File: src/rtl/fnd_reg_scanner.sv
`default_nettype none
// ============================================================================
// fnd_reg_scanner : shows one register channel on a 4-digit 7-segment display
//                   (digit3 = channel, digits 2..0 = value), manual or auto scan
// Revision: 1.0
// ============================================================================
module fnd_reg_scanner #(
  parameter int NUM_CH      = 7,
  parameter int DATA_W      = 8,
  parameter int REFRESH_DIV = 100000,
  parameter int DWELL       = 100000000
) (
  input  logic                     clk,
  input  logic                     reset,
  input  logic [NUM_CH-1:0]        sw,
  input  logic                     auto_en,
  input  logic [NUM_CH*DATA_W-1:0] regs,
  output logic [7:0]               fndFont,
  output logic [3:0]               fndCom,
  output logic [3:0]               ch_idx,
  output logic                     ch_valid
);

  localparam int c_ref_w   = (REFRESH_DIV > 1) ? $clog2(REFRESH_DIV) : 1;
  localparam int c_dwell_w = (DWELL > 1) ? $clog2(DWELL) : 1;

  localparam logic [c_ref_w-1:0]   c_ref_last   = c_ref_w'(REFRESH_DIV - 1);
  localparam logic [c_dwell_w-1:0] c_dwell_last = c_dwell_w'(DWELL - 1);
  localparam logic [3:0]           c_ch_last    = 4'(NUM_CH - 1);

  function automatic logic [7:0] hex_font(input logic [3:0] n);
    case (n)
      4'h0:    hex_font = 8'hC0;
      4'h1:    hex_font = 8'hF9;
      4'h2:    hex_font = 8'hA4;
      4'h3:    hex_font = 8'hB0;
      4'h4:    hex_font = 8'h99;
      4'h5:    hex_font = 8'h92;
      4'h6:    hex_font = 8'h82;
      4'h7:    hex_font = 8'hF8;
      4'h8:    hex_font = 8'h80;
      4'h9:    hex_font = 8'h90;
      4'hA:    hex_font = 8'h88;
      4'hB:    hex_font = 8'h83;
      4'hC:    hex_font = 8'hC6;
      4'hD:    hex_font = 8'hA1;
      4'hE:    hex_font = 8'h86;
      default: hex_font = 8'h8E;
    endcase
  endfunction

  logic [c_ref_w-1:0]   refresh_cnt_q, refresh_cnt_d;
  logic [1:0]           digit_sel_q, digit_sel_d;
  logic [c_dwell_w-1:0] dwell_cnt_q, dwell_cnt_d;
  logic [3:0]           ch_idx_q, ch_idx_d;
  logic                 ch_valid_q, ch_valid_d;
  logic                 auto_prev_q, auto_prev_d;
  logic                 chg_q, chg_d;
  logic [DATA_W-1:0]    snap_q, snap_d;
  logic [3:0]           fnd_com_q, fnd_com_d;
  logic [7:0]           fnd_font_q, fnd_font_d;

  logic                 ref_wrap;
  logic [4:0]           sw_ones;
  logic [3:0]           sw_idx;
  logic                 sw_onehot;
  logic [DATA_W-1:0]    reg_sel;
  logic [11:0]          snap_ext;
  logic [3:0]           nibble;

  always_comb begin : p_sw_decode
    sw_ones = '0;
    sw_idx  = '0;
    for (int k = 0; k < NUM_CH; k++) begin
      if (sw[k]) begin
        sw_ones = sw_ones + 5'd1;
        sw_idx  = 4'(k);
      end
    end
    sw_onehot = (sw_ones == 5'd1);
  end

  always_comb begin : p_reg_mux
    reg_sel = '0;
    for (int k = 0; k < NUM_CH; k++) begin
      if (ch_idx_q == 4'(k)) begin
        reg_sel = regs[k*DATA_W +: DATA_W];
      end
    end
  end

  always_comb begin : p_next
    ref_wrap      = (refresh_cnt_q == c_ref_last);
    refresh_cnt_d = ref_wrap ? '0 : refresh_cnt_q + c_ref_w'(1);
    digit_sel_d   = ref_wrap ? digit_sel_q + 2'd1 : digit_sel_q;

    auto_prev_d = auto_en;
    dwell_cnt_d = '0;
    ch_idx_d    = ch_idx_q;
    ch_valid_d  = ch_valid_q;

    if (auto_en && !auto_prev_q) begin
      // entering auto mode always restarts the scan from channel 0
      ch_idx_d   = '0;
      ch_valid_d = 1'b1;
    end else if (auto_en) begin
      ch_valid_d = 1'b1;
      if (dwell_cnt_q == c_dwell_last) begin
        ch_idx_d = (ch_idx_q >= c_ch_last) ? 4'd0 : ch_idx_q + 4'd1;
      end else begin
        dwell_cnt_d = dwell_cnt_q + c_dwell_w'(1);
      end
    end else if (sw_onehot) begin
      ch_idx_d   = sw_idx;
      ch_valid_d = 1'b1;
    end else begin
      ch_valid_d = 1'b0;
    end

    chg_d = (ch_idx_d != ch_idx_q) || (ch_valid_d != ch_valid_q);

    // value is frozen for a whole frame so digits never mix old and new data
    snap_d = (chg_q || (ref_wrap && (digit_sel_q == 2'd3))) ? reg_sel : snap_q;

    snap_ext               = '0;
    snap_ext[DATA_W-1:0]   = snap_q;
    case (digit_sel_q)
      2'd0:    nibble = snap_ext[3:0];
      2'd1:    nibble = snap_ext[7:4];
      2'd2:    nibble = snap_ext[11:8];
      default: nibble = ch_idx_q;
    endcase

    fnd_com_d  = ~(4'b0001 << digit_sel_q);
    fnd_font_d = ch_valid_q ? hex_font(nibble) : 8'hFF;
  end

  always_ff @(posedge clk or posedge reset) begin
    if (reset) begin
      refresh_cnt_q <= '0;
      digit_sel_q   <= '0;
      dwell_cnt_q   <= '0;
      ch_idx_q      <= '0;
      ch_valid_q    <= 1'b0;
      auto_prev_q   <= 1'b0;
      chg_q         <= 1'b0;
      snap_q        <= '0;
      fnd_com_q     <= 4'b1111;
      fnd_font_q    <= 8'hFF;
    end else begin
      refresh_cnt_q <= refresh_cnt_d;
      digit_sel_q   <= digit_sel_d;
      dwell_cnt_q   <= dwell_cnt_d;
      ch_idx_q      <= ch_idx_d;
      ch_valid_q    <= ch_valid_d;
      auto_prev_q   <= auto_prev_d;
      chg_q         <= chg_d;
      snap_q        <= snap_d;
      fnd_com_q     <= fnd_com_d;
      fnd_font_q    <= fnd_font_d;
    end
  end

  assign fndFont  = fnd_font_q;
  assign fndCom   = fnd_com_q;
  assign ch_idx   = ch_idx_q;
  assign ch_valid = ch_valid_q;

endmodule
`default_nettype wire
File: config.mk
export PLATFORM = ihp-sg13g2
export DESIGN_NAME = fnd_reg_scanner
export DESIGN_NICKNAME = d
export VERILOG_FILES = /design/src/rtl/fnd_reg_scanner.sv
export SDC_FILE = /design/constraint.sdc
export NUM_CORES = 1
export LEC_CHECK = 0
export BUFFER_PORTS_ARGS = -buffer_cell sg13g2_buf_2
export CAP_MARGIN = 20
export CORE_UTILIZATION = 57
export DETAILED_ROUTE_END_ITERATION = 8
export PLACE_DENSITY = 0.91
export SYNTH_ARGS = -nofsm -noshare
export SYNTH_HDL_FRONTEND = slang
export SYNTH_SLANG_ARGS = --single-unit
File: constraint.sdc
create_clock -name clk -period 2.2 [get_ports clk]
set_input_delay 0.11 -clock clk [delete_from_list [all_inputs] [get_ports clk]]
set_output_delay 0.11 -clock clk [all_outputs]
set_load 0.02 [all_outputs]
==> flow_metrics.py, run 1 <==
metrics = {
    "layout": {
        "fin_nets": 638,
        "stdcell_count": 578,
        "stdcell_area_mm2": 0.00868,
        "fill_cells": 579,
        "drive_gt1_share_pct": 17.6,
        "syn_to_final_growth_pct": 16.0,
        "fin_util_pct": 69.3,
        "antenna_cells": 0,
    },
    "timing": {
        "clock.fmax_ghz": 0.592,
        "tightestPinTransition_ps": 347,
        "clock_skew_ps": 6.02,
        "relSlewSlack_pct": 86.2,
        "hold_viol": 0,
        "setup_tns_ps": 0,
        "rsz0062_at_grt": "false",
        "setup_viol": 0,
        "fin_crit_sh_pct": 76.8,
        "fanout_violations": 1,
        "drv_slew": 0,
        "layout_min_cycle_time_ps": 1690,
    },
    "route": {
        "wl_metal4_um": 464,
        "metal3_length_um": 6390,
        "postRouteAntennaNets": 0,
        "wl_metal2_um": 7170,
        "drcViolationCount": 0,
        "wirelength_um": 14000,
        "vias": 3594,
        "drt_iter0_drc": 200,
        "drt-vias-per-instance": 6.22,
        "drtPass1Iterations": 4,
        "wire_per_inst_um": 24.3,
    },
    "outcome": {
        "status": "complete, but fails checks",
        "violations": "fanout limit",
    },
    "global_route": {
        "grt_max_degree": 17,
        "overflow": 0,
        "grt_pass1_vias": 3675,
        "track_usage_pct": 8.90,
        "antenna_found_initial": 0,
        "grt_first_pass_wirelength_um": 22900,
    },
    "placed_design": {
        "dpl_cell_area_mm2": 0.00823,
        "port_buffers": 81,
        "dpl.hpwl_um": 11000,
        "place_congestion": 0.593,
        "dp_cells": 552,
    },
    "worst_setup_path": {
        "path_max_fanout": 6,
        "cp-end-kind": "flop",
        "r2r.worst_path.cells": 7,
        "worstSetupStartpoint": "dwell_cnt_q[0]",
        "arrival_ps": 1900,
        "critPathLaunchType": "flop",
        "worstSetupPathType": "flop to flop",
        "r2r_start": "dwell_cnt_q[0]",
        "reg2reg_to": "dwell_cnt_q[26]",
        "r2r_slack_ps": 510,
        "required_ps": 2410,
    },
    "clocking": {
        "postCtsSetupRepairBufs": 0,
        "clock-sinks": 72,
        "clk_latency_ps": 330,
        "cts_root_buffer": "buf_4",
        "clk_pin_slew_ps": 30,
        "htreeDepth": 4,
        "numCtsBuffers": 17,
        "cts_tree": "done",
        "cts_buffer_depth": 2,
    },
    "power_and_ir_drop": {
        "p_clk_share_pct": 28.6,
        "seqPwrFrac_pct": 59.7,
        "ir_worst_vdd_v": 0.0137,
        "power.leakage_nw": 293,
        "swShare_pct": 18.1,
        "p_comb_share_pct": 11.7,
        "power_density_mw_per_mm2": 362,
        "p_int_mw": 2.57,
        "power.switching_mw": 0.568,
    },
    "floorplanning": {
        "core_area_mm2": 0.0125,
        "die_height_um": 150,
        "pin_count": 83,
        "initial_core_util_pct": 59.8,
        "std_cell_rows": 29,
        "floorplan.die.width_um": 150,
        "taps": 0,
        "die_area_mm2": 0.0224,
    },
    "logic_synthesis": {
        "yosys.area_share.simple_pct": 21.1,
        "synthXorXnorAreaFrac_pct": 8.53,
        "synth_top_area_share_pct": 47.1,
        "yosys_warnings": 1,
        "netlist_instances": 467,
        "synth_cell_types": 32,
        "synthMuxAreaShare_pct": 6.59,
        "syn_area_mm2": 0.00749,
        "synth_comb_area_leader": "simple AND/OR/NAND/NOR gates",
        "syn_nets": 533,
        "synth_compound_area_share_pct": 10.7,
        "synth_seq_area_share_pct": 47.1,
        "yosysTopAreaCell": "dfrbpq_1",
        "ys_seq_elements": 72,
        "synth_area_per_cell_um2": 16.0,
        "synthTopCellsByArea": "dfrbpq_1 (47%), nor2_1 (6.0%), mux2_1 (5.6%)",
    },
    "min_path": {
        "hold_path_class": "primary input to async pin",
    },
    "flow_run": {
        "max_cap_viol_count": 0,
    },
}
==> metrics by stage <==
| stage | power [mW] | hold slack (ps) | setup WS (ps) |
|---|---|---|---|
| after floorplan | 2.13 | 142 | 628 |
| after global placement | 2.23 | 248 | 636 |
| after detailed placement | 2.25 | 253 | 541 |
| after CTS | 3.16 | 81.1 | 517 |
| after global routing | 3.25 | 87.1 | 344 |
| final | 3.14 | 86.4 | 511 |
==> cell usage in the layout, fill, tap and decap left out, drive strengths merged, types with 5 or more instances in the layout <==
cell type    n
nor4         5
a21o         6
xor2        22
inv         45
nand2       24
nor2        63
o21ai       29
a221oi       8
nand4       16
nand3       16
a21oi       20
dfrbpq      72
and2        13
buf        132
or2          5
nor2b        5
a22oi       15
nor3        20
mux2        23
nand2b       5
xnor2       22
==> synthesized netlist by cell type (all sizes together) <==
master,number
dfrbpq,72
nor2,63
inv,37
buf,30
o21ai,29
nand2,24
mux2,23
xnor2,22
xor2,22
a21oi,20
nor3,20
nand3,16
nand4,16
a22oi,15
and2,13
a221oi,8
a21o,6
nand2b,5
nor2b,5
nor4,5
or2,5
and4,3
nand3b,3
mux4,2
and3,1
or4,1
tiehi,1
==> final cells by class <==
cell class / instances / area, um^2 / share of cell area, %
clock inverters: 8 / 43.5 / 0.501
repair buffers: 116 / 998 / 11.5
multi-input cells: 327 / 3510 / 40.5
flip-flops and latches: 72 / 3530 / 40.6
clock buffers: 17 / 392 / 4.51
tie cells: 1 / 7.26 / 0.0836
inverters: 37 / 201 / 2.32
==> kinds of logic after synthesis <==
logic type,count (synthesis)
AOI/OAI and AO/OA,78
xor gates and xnor gates,44
buffers and inverters,67
DFF,72
muxes,25
other,1
and+or+nand+nor,180
==> flip-flops by register name (all words and copies together), names as in the netlist <==
register,flops
digit_sel_q,2
ch_idx,4
auto_prev_q,1
dwell_cnt_q,27
fndCom,4
refresh_cnt_q,17
ch_valid,1
fndFont,7
chg_q,1
snap_q,8
==> what timing repair did <==
action,4_1_cts,5_1_grt
setup endpoints to repair,0,0
endpoints found under the hold margin,2,0
hold buffers,1,0
resized for setup,0,0
==> critical path, stage by stage, from the launching register on <==
cell	delay (ps)
dfrbpq_1	240
nand4_1	210
nor4_2	270
nand4_1	290
nor3_2	200
nand4_1	180
xor2_1	130
nor2_2	50
==> worst max path at each step <==
stage                            to  slack [ps]  cells past startpoint
finish              dwell_cnt_q[26]         510                      7
global route              snap_q[3]         340                      7
detailed placement  dwell_cnt_q[26]         540                      7
global placement          snap_q[3]         640                      7
floorplan               auto_prev_q         630                      1
CTS                       snap_q[4]         520                      7
==> power groups by stage <==
stage	Combinational, mW	Clock, mW	Sequential (mW)
3_5_place_dp	0.359	0	1.89
5_1_grt	0.403	0.971	1.88
2_1_floorplan	0.243	0	1.89
6_report	0.366	0.899	1.88
4_1_cts	0.365	0.914	1.88
3_3_place_gp	0.343	0	1.89
==> routing by layer <==
metal   up-vias  global-route usage, %  part of all wire, %
Metal1     1867                      -                    -
Metal3      113                   14.2                   46
Metal2     1611                   22.1                   51
Metal4        3                  0.144                  3.3
Metal5        -                      0                0.086
(Power assumes the default switching activity.)
==> inputs of run 2 (changes only) <==
- CORE_UTILIZATION: 57 -> 51
- PLACE_DENSITY: 0.91 -> 0.86
- clock period: 2.2 -> 1.5 ns (I/O delays scaled with it)
==> flow_metrics.py, run 2 (same netlist as run 1, synthesis figures left out) <==
metrics = {
    "outcome": {
        "status": "complete, but fails checks",
        "violations": "fanout limit",
    },
    "global_route": {
        "track_usage_pct": 7.86,
        "grt_max_degree": 17,
        "overflow": 0,
        "antenna_found_initial": 0,
        "grt_pass1_vias": 3728,
        "grt_first_pass_wirelength_um": 22300,
    },
    "floorplanning": {
        "pin_count": 83,
        "taps": 0,
        "die_area_mm2": 0.0244,
        "initial_core_util_pct": 53.0,
        "std_cell_rows": 31,
        "die_height_um": 156,
        "floorplan.die.width_um": 156,
        "core_area_mm2": 0.0141,
    },
    "timing": {
        "tightestPinTransition_ps": 333,
        "setup_tns_ps": 0,
        "relSlewSlack_pct": 86.7,
        "rsz0062_at_grt": "true",
        "fin_crit_sh_pct": 94.4,
        "clock.fmax_ghz": 0.706,
        "drv_slew": 0,
        "hold_viol": 0,
        "setup_viol": 0,
        "fin_hold_ws_ps": 101,
        "clock_skew_ps": 3.61,
        "layout_min_cycle_time_ps": 1420,
        "fanout_violations": 1,
    },
    "power_and_ir_drop": {
        "power.switching_mw": 0.834,
        "ir_worst_vdd_v": 0.00693,
        "seqPwrFrac_pct": 59.6,
        "finalPower_mw": 4.62,
        "p_clk_share_pct": 28.6,
        "power.leakage_nw": 379,
        "swShare_pct": 18.0,
        "p_int_mw": 3.79,
        "p_comb_share_pct": 11.9,
        "power_density_mw_per_mm2": 521,
    },
    "route": {
        "drt-vias-per-instance": 6.04,
        "drcViolationCount": 0,
        "wirelength_um": 13700,
        "highest_layer": "Metal4",
        "vias": 3617,
        "drt_iter0_drc": 203,
        "wl_metal4_um": 301,
        "drtPass1Iterations": 4,
        "metal3_length_um": 6060,
        "wire_per_inst_um": 22.9,
        "wl_metal2_um": 7360,
        "postRouteAntennaNets": 0,
    },
    "clocking": {
        "clk_pin_slew_ps": 30,
        "clock-sinks": 72,
        "clk_latency_ps": 330,
        "numCtsBuffers": 17,
        "cts_buffer_depth": 2,
        "htreeDepth": 4,
        "cts_tree": "done",
        "cts_root_buffer": "buf_4",
    },
    "placed_design": {
        "dp_cells": 567,
        "dpl.hpwl_um": 11100,
        "place_congestion": 0.594,
        "port_buffers": 81,
    },
    "min_path": {
        "min_from": "regs[24]",
        "min_delay_path_depth": 4,
        "hold_path_class": "primary input to flop",
        "hold_path_end": "snap_q[0]",
    },
    "layout": {
        "final_cell_mix": "buf_2 (84), dfrbpq_1 (72), nor2_1 (62)",
        "fill_cells": 719,
        "multiInputGateArea_mm2": 0.00353,
        "largest_register_ffs": 27,
        "antenna_cells": 0,
        "stdcell_count": 599,
        "fin_util_pct": 62.8,
        "top_register": "dwell_cnt_q",
        "drive_gt1_share_pct": 18.0,
        "reg_top3": "dwell_cnt_q x27, refresh_cnt_q x17, snap_q x8",
        "fin_nets": 659,
        "syn_to_final_growth_pct": 18.4,
        "final_common_cell": "buf_2",
        "layout.area.seq_mm2": 0.00353,
    },
    "worst_setup_path": {
        "r2r.worst_path.cells": 9,
        "reg2reg_to": "chg_q",
        "r2r_start": "dwell_cnt_q[0]",
        "cp-end-kind": "flop",
        "arrival_ps": 1620,
        "required_ps": 1710,
        "r2r_slack_ps": 80,
        "critPathLaunchType": "flop",
        "path_max_fanout": 6,
        "worstSetupPathType": "flop to flop",
    },
    "flow_run": {
        "max_cap_viol_count": 0,
    },
}
-- run 2: cell type report --
cell class	count	share of cell area [%]
Clock buffer	17	4.42
Sequential cell	72	39.8
Clock inverter	8	0.491
Inverter	37	2.29
Tie cell	1	0.0819
Multi-Input combinational cell	327	39.8
Timing Repair Buffer	137	13.1
-- run 2: through the flow --
stage,worst slack [ps],cell area [um^2]
after floorplan,8.76,7490
after global placement,142,8340
after detailed placement,58.4,8340
after CTS,50.4,8810
after global routing,-19.6,8870
final,83.8,8870
-- run 2: what timing repair did --
action,in CTS,in global routing
gates resized for setup,0,2
hold endpoints to repair,3,0
setup endpoints to repair,0,17
setup buffers,0,5
hold buffers,2,0
-- run 2: how the worst max path moves through the flow --
stage	startpoint	end	slack [ps]	cells after the start
floorplan	dwell_cnt_q[0]	dwell_cnt_q[26]	9	8
global route	dwell_cnt_q[1]	chg_q	-20	8
detailed placement	dwell_cnt_q[0]	chg_q	60	7
finish	dwell_cnt_q[0]	chg_q	80	9
CTS	dwell_cnt_q[0]	chg_q	50	7
global placement	dwell_cnt_q[0]	chg_q	140	8
-- run 2: layer usage --
layer / vias up / global-route usage, %
Metal5: - / 0
Metal4: 0 / 0
Metal3: 71 / 12.4
Metal2: 1635 / 19.8
Metal1: 1911 / -
-- run 2: power by group through the flow --
| stage | Clock (mW) | Sequential, mW | Combinational (mW) |
|---|---|---|---|
| 5_1_grt | 1.43 | 2.76 | 0.609 |
| 6_report | 1.32 | 2.75 | 0.550 |
| 3_3_place_gp | 0 | 2.77 | 0.511 |
| 3_5_place_dp | 0 | 2.78 | 0.534 |
| 4_1_cts | 1.35 | 2.75 | 0.540 |
| 2_1_floorplan | 0 | 2.77 | 0.357 |
-- run 2: critical path, stage by stage, from the launching register on --
cell	delay [ps]
dfrbpq_1	240
nand4_1	110
buf_2	110
or2_1	130
nor4_2	190
buf_1	160
a21oi_1	100
o21ai_1	110
a21oi_1	90
nand4_1	60
==> inputs of run 3 (changes only) <==
==> constraint.sdc (replaced) <==
create_clock -name clk -period 1.5 [get_ports clk]
set_input_delay 0.15 -clock clk [delete_from_list [all_inputs] [get_ports clk]]
set_output_delay 0.15 -clock clk [all_outputs]
set_load 0.02 [all_outputs]
==> flow_metrics.py, run 3 (same netlist as run 1, synthesis figures left out) <==
metrics = {
    "route": {
        "vias": 3637,
        "drtPass1Iterations": 5,
        "wirelength_um": 14100,
        "drcViolationCount": 0,
        "drt-vias-per-instance": 6.06,
        "wire_per_inst_um": 23.5,
        "postRouteAntennaNets": 0,
        "drt_iter0_drc": 202,
    },
    "layout": {
        "antenna_cells": 0,
        "syn_to_final_growth_pct": 18.9,
        "top_register": "dwell_cnt_q",
        "drive_gt1_share_pct": 20.0,
        "final_cell_mix": "buf_2 (87), dfrbpq_1 (67), nor2_1 (61)",
        "reg_top3": "dwell_cnt_q x27, refresh_cnt_q x17, snap_q x8",
        "fin_util_pct": 63.1,
        "fin_nets": 660,
        "stdcell_area_mm2": 0.00890,
        "largest_register_ffs": 27,
        "final_common_cell": "buf_2",
    },
    "flow_run": {
        "max_cap_viol_count": 0,
    },
    "outcome": {
        "violations": "fanout limit",
        "status": "complete, but fails checks",
    },
    "placed_design": {
        "port_buffers": 81,
        "dpl.hpwl_um": 11200,
        "place_congestion": 0.581,
        "pre_cts_ws_ps": 1.75,
        "dpl_cell_area_mm2": 0.00837,
    },
    "floorplanning": {
        "pin_count": 83,
        "core_area_mm2": 0.0141,
        "std_cell_rows": 31,
        "die_area_mm2": 0.0244,
        "taps": 0,
        "initial_core_util_pct": 53.0,
        "die_height_um": 156,
        "floorplan.die.width_um": 156,
    },
    "worst_setup_path": {
        "critPathLaunchType": "flop",
        "r2r_start": "refresh_cnt_q[3]",
        "crit_chain": "nand4_1 > nor4_2 > and3_1 > and2_2 > nand4_1 > buf_1 > nand3b_1 > o21ai_1",
        "path_delay_family": "simple AND/OR/NAND/NOR gates",
        "path_max_fanout": 5,
        "path_common_cell": "nand4_1",
        "r2r.worst_path.cells": 8,
        "cpPeakStageDelay_ps": 210,
        "arrival_ps": 1670,
        "r2r_slack_ps": 30,
        "required_ps": 1700,
        "slowest_stage": "nor4_2",
        "cp_num_buf_inv": 1,
        "cp-end-kind": "flop",
        "reg2reg_to": "refresh_cnt_q[15]",
        "worstSetupPathType": "flop to flop",
    },
    "timing": {
        "fin_hold_ws_ps": 66.9,
        "clock_skew_ps": 5.78,
        "drv_slew": 0,
        "clock.fmax_ghz": 0.681,
        "rsz0062_at_grt": "true",
        "setup_viol": 0,
        "tightestPinTransition_ps": 302,
        "layout_min_cycle_time_ps": 1470,
        "hold_viol": 0,
        "setup_tns_ps": 0,
        "relSlewSlack_pct": 88.0,
        "fanout_violations": 1,
        "fin_ws_ps": 30.9,
        "fin_crit_sh_pct": 97.9,
    },
    "global_route": {
        "antenna_found_initial": 0,
        "grt_pass1_vias": 3749,
        "grt_max_degree": 17,
        "grt_first_pass_wirelength_um": 22600,
        "track_usage_pct": 7.93,
        "overflow": 0,
    },
    "clocking": {
        "numCtsBuffers": 17,
        "cts_tree": "done",
        "cts_buffer_depth": 2,
        "cts_root_buffer": "buf_4",
        "clk_pin_slew_ps": 30,
        "htreeDepth": 4,
        "clock-sinks": 72,
        "clk_latency_ps": 330,
    },
    "power_and_ir_drop": {
        "power_density_mw_per_mm2": 518,
        "ir_worst_vdd_v": 0.0172,
        "power.leakage_nw": 378,
    },
    "min_path": {
        "hold_path_class": "primary input to async pin",
    },
}
## run 3: changes by cell type in the layout (fill, tap and decap cells not counted), sizes merged
cell and delta:
dlygate4sd3 -1, buf +2
## run 3: timing repair
action                     4_1_cts  5_1_grt
hold buffers                     1        0
pin swaps                        2        8
setup endpoints to repair        2       15
hold endpoints to repair         1        0
resized for setup                1       11
setup buffers                    1        4
## run 3: cell type report
type                            count  area, um^2
Fill cell                         696        5210
Multi-Input combinational cell    327        3550
Sequential cell                    72        3540
Timing Repair Buffer              138        1180
Clock buffer                       17         392
Inverter                           37         203
Clock inverter                      8        43.5
Tie cell                            1        7.26
## run 3: worst register-to-register path, delay by kind of cell (launching register included)
family / cells / stage delay (ps)
DFF: 1 / 200
AOI/OAI and AO/OA: 1 / 60
and+or+nand+nor: 6 / 970
buffers and inverters: 1 / 120
## run 3: how the worst max path moves through the flow
stage	depth (start not counted)	from	endpoint	slack [ps]
after global placement	8	dwell_cnt_q[0]	chg_q	140
after global routing	8	refresh_cnt_q[3]	refresh_cnt_q[15]	-60
after CTS	7	refresh_cnt_q[1]	refresh_cnt_q[16]	10
after floorplan	8	dwell_cnt_q[0]	dwell_cnt_q[26]	9
after detailed placement	7	refresh_cnt_q[0]	refresh_cnt_q[16]	2
final	8	refresh_cnt_q[3]	refresh_cnt_q[15]	30
## run 3: metrics by stage
stage	std cells	power, mW
after floorplan	467	3.12
after global placement	569	3.29
after detailed placement	569	3.31
after CTS	596	4.64
after global routing	600	4.79
final	600	4.61
## run 3: power by group
part	switching [mW]	internal, mW
registers	0.0308	2.72
logic	0.294	0.250
clock network	0.501	0.817
## run 3: metal layers
layer	routed length (um)	track usage (%)	part of all wire [%]	vias to the layer above
Metal5	6	0	0.043	-
Metal4	474	0	3.4	3
Metal3	6110	12.5	43	96
Metal2	7490	20.1	53	1633
Metal1	-	-	-	1905
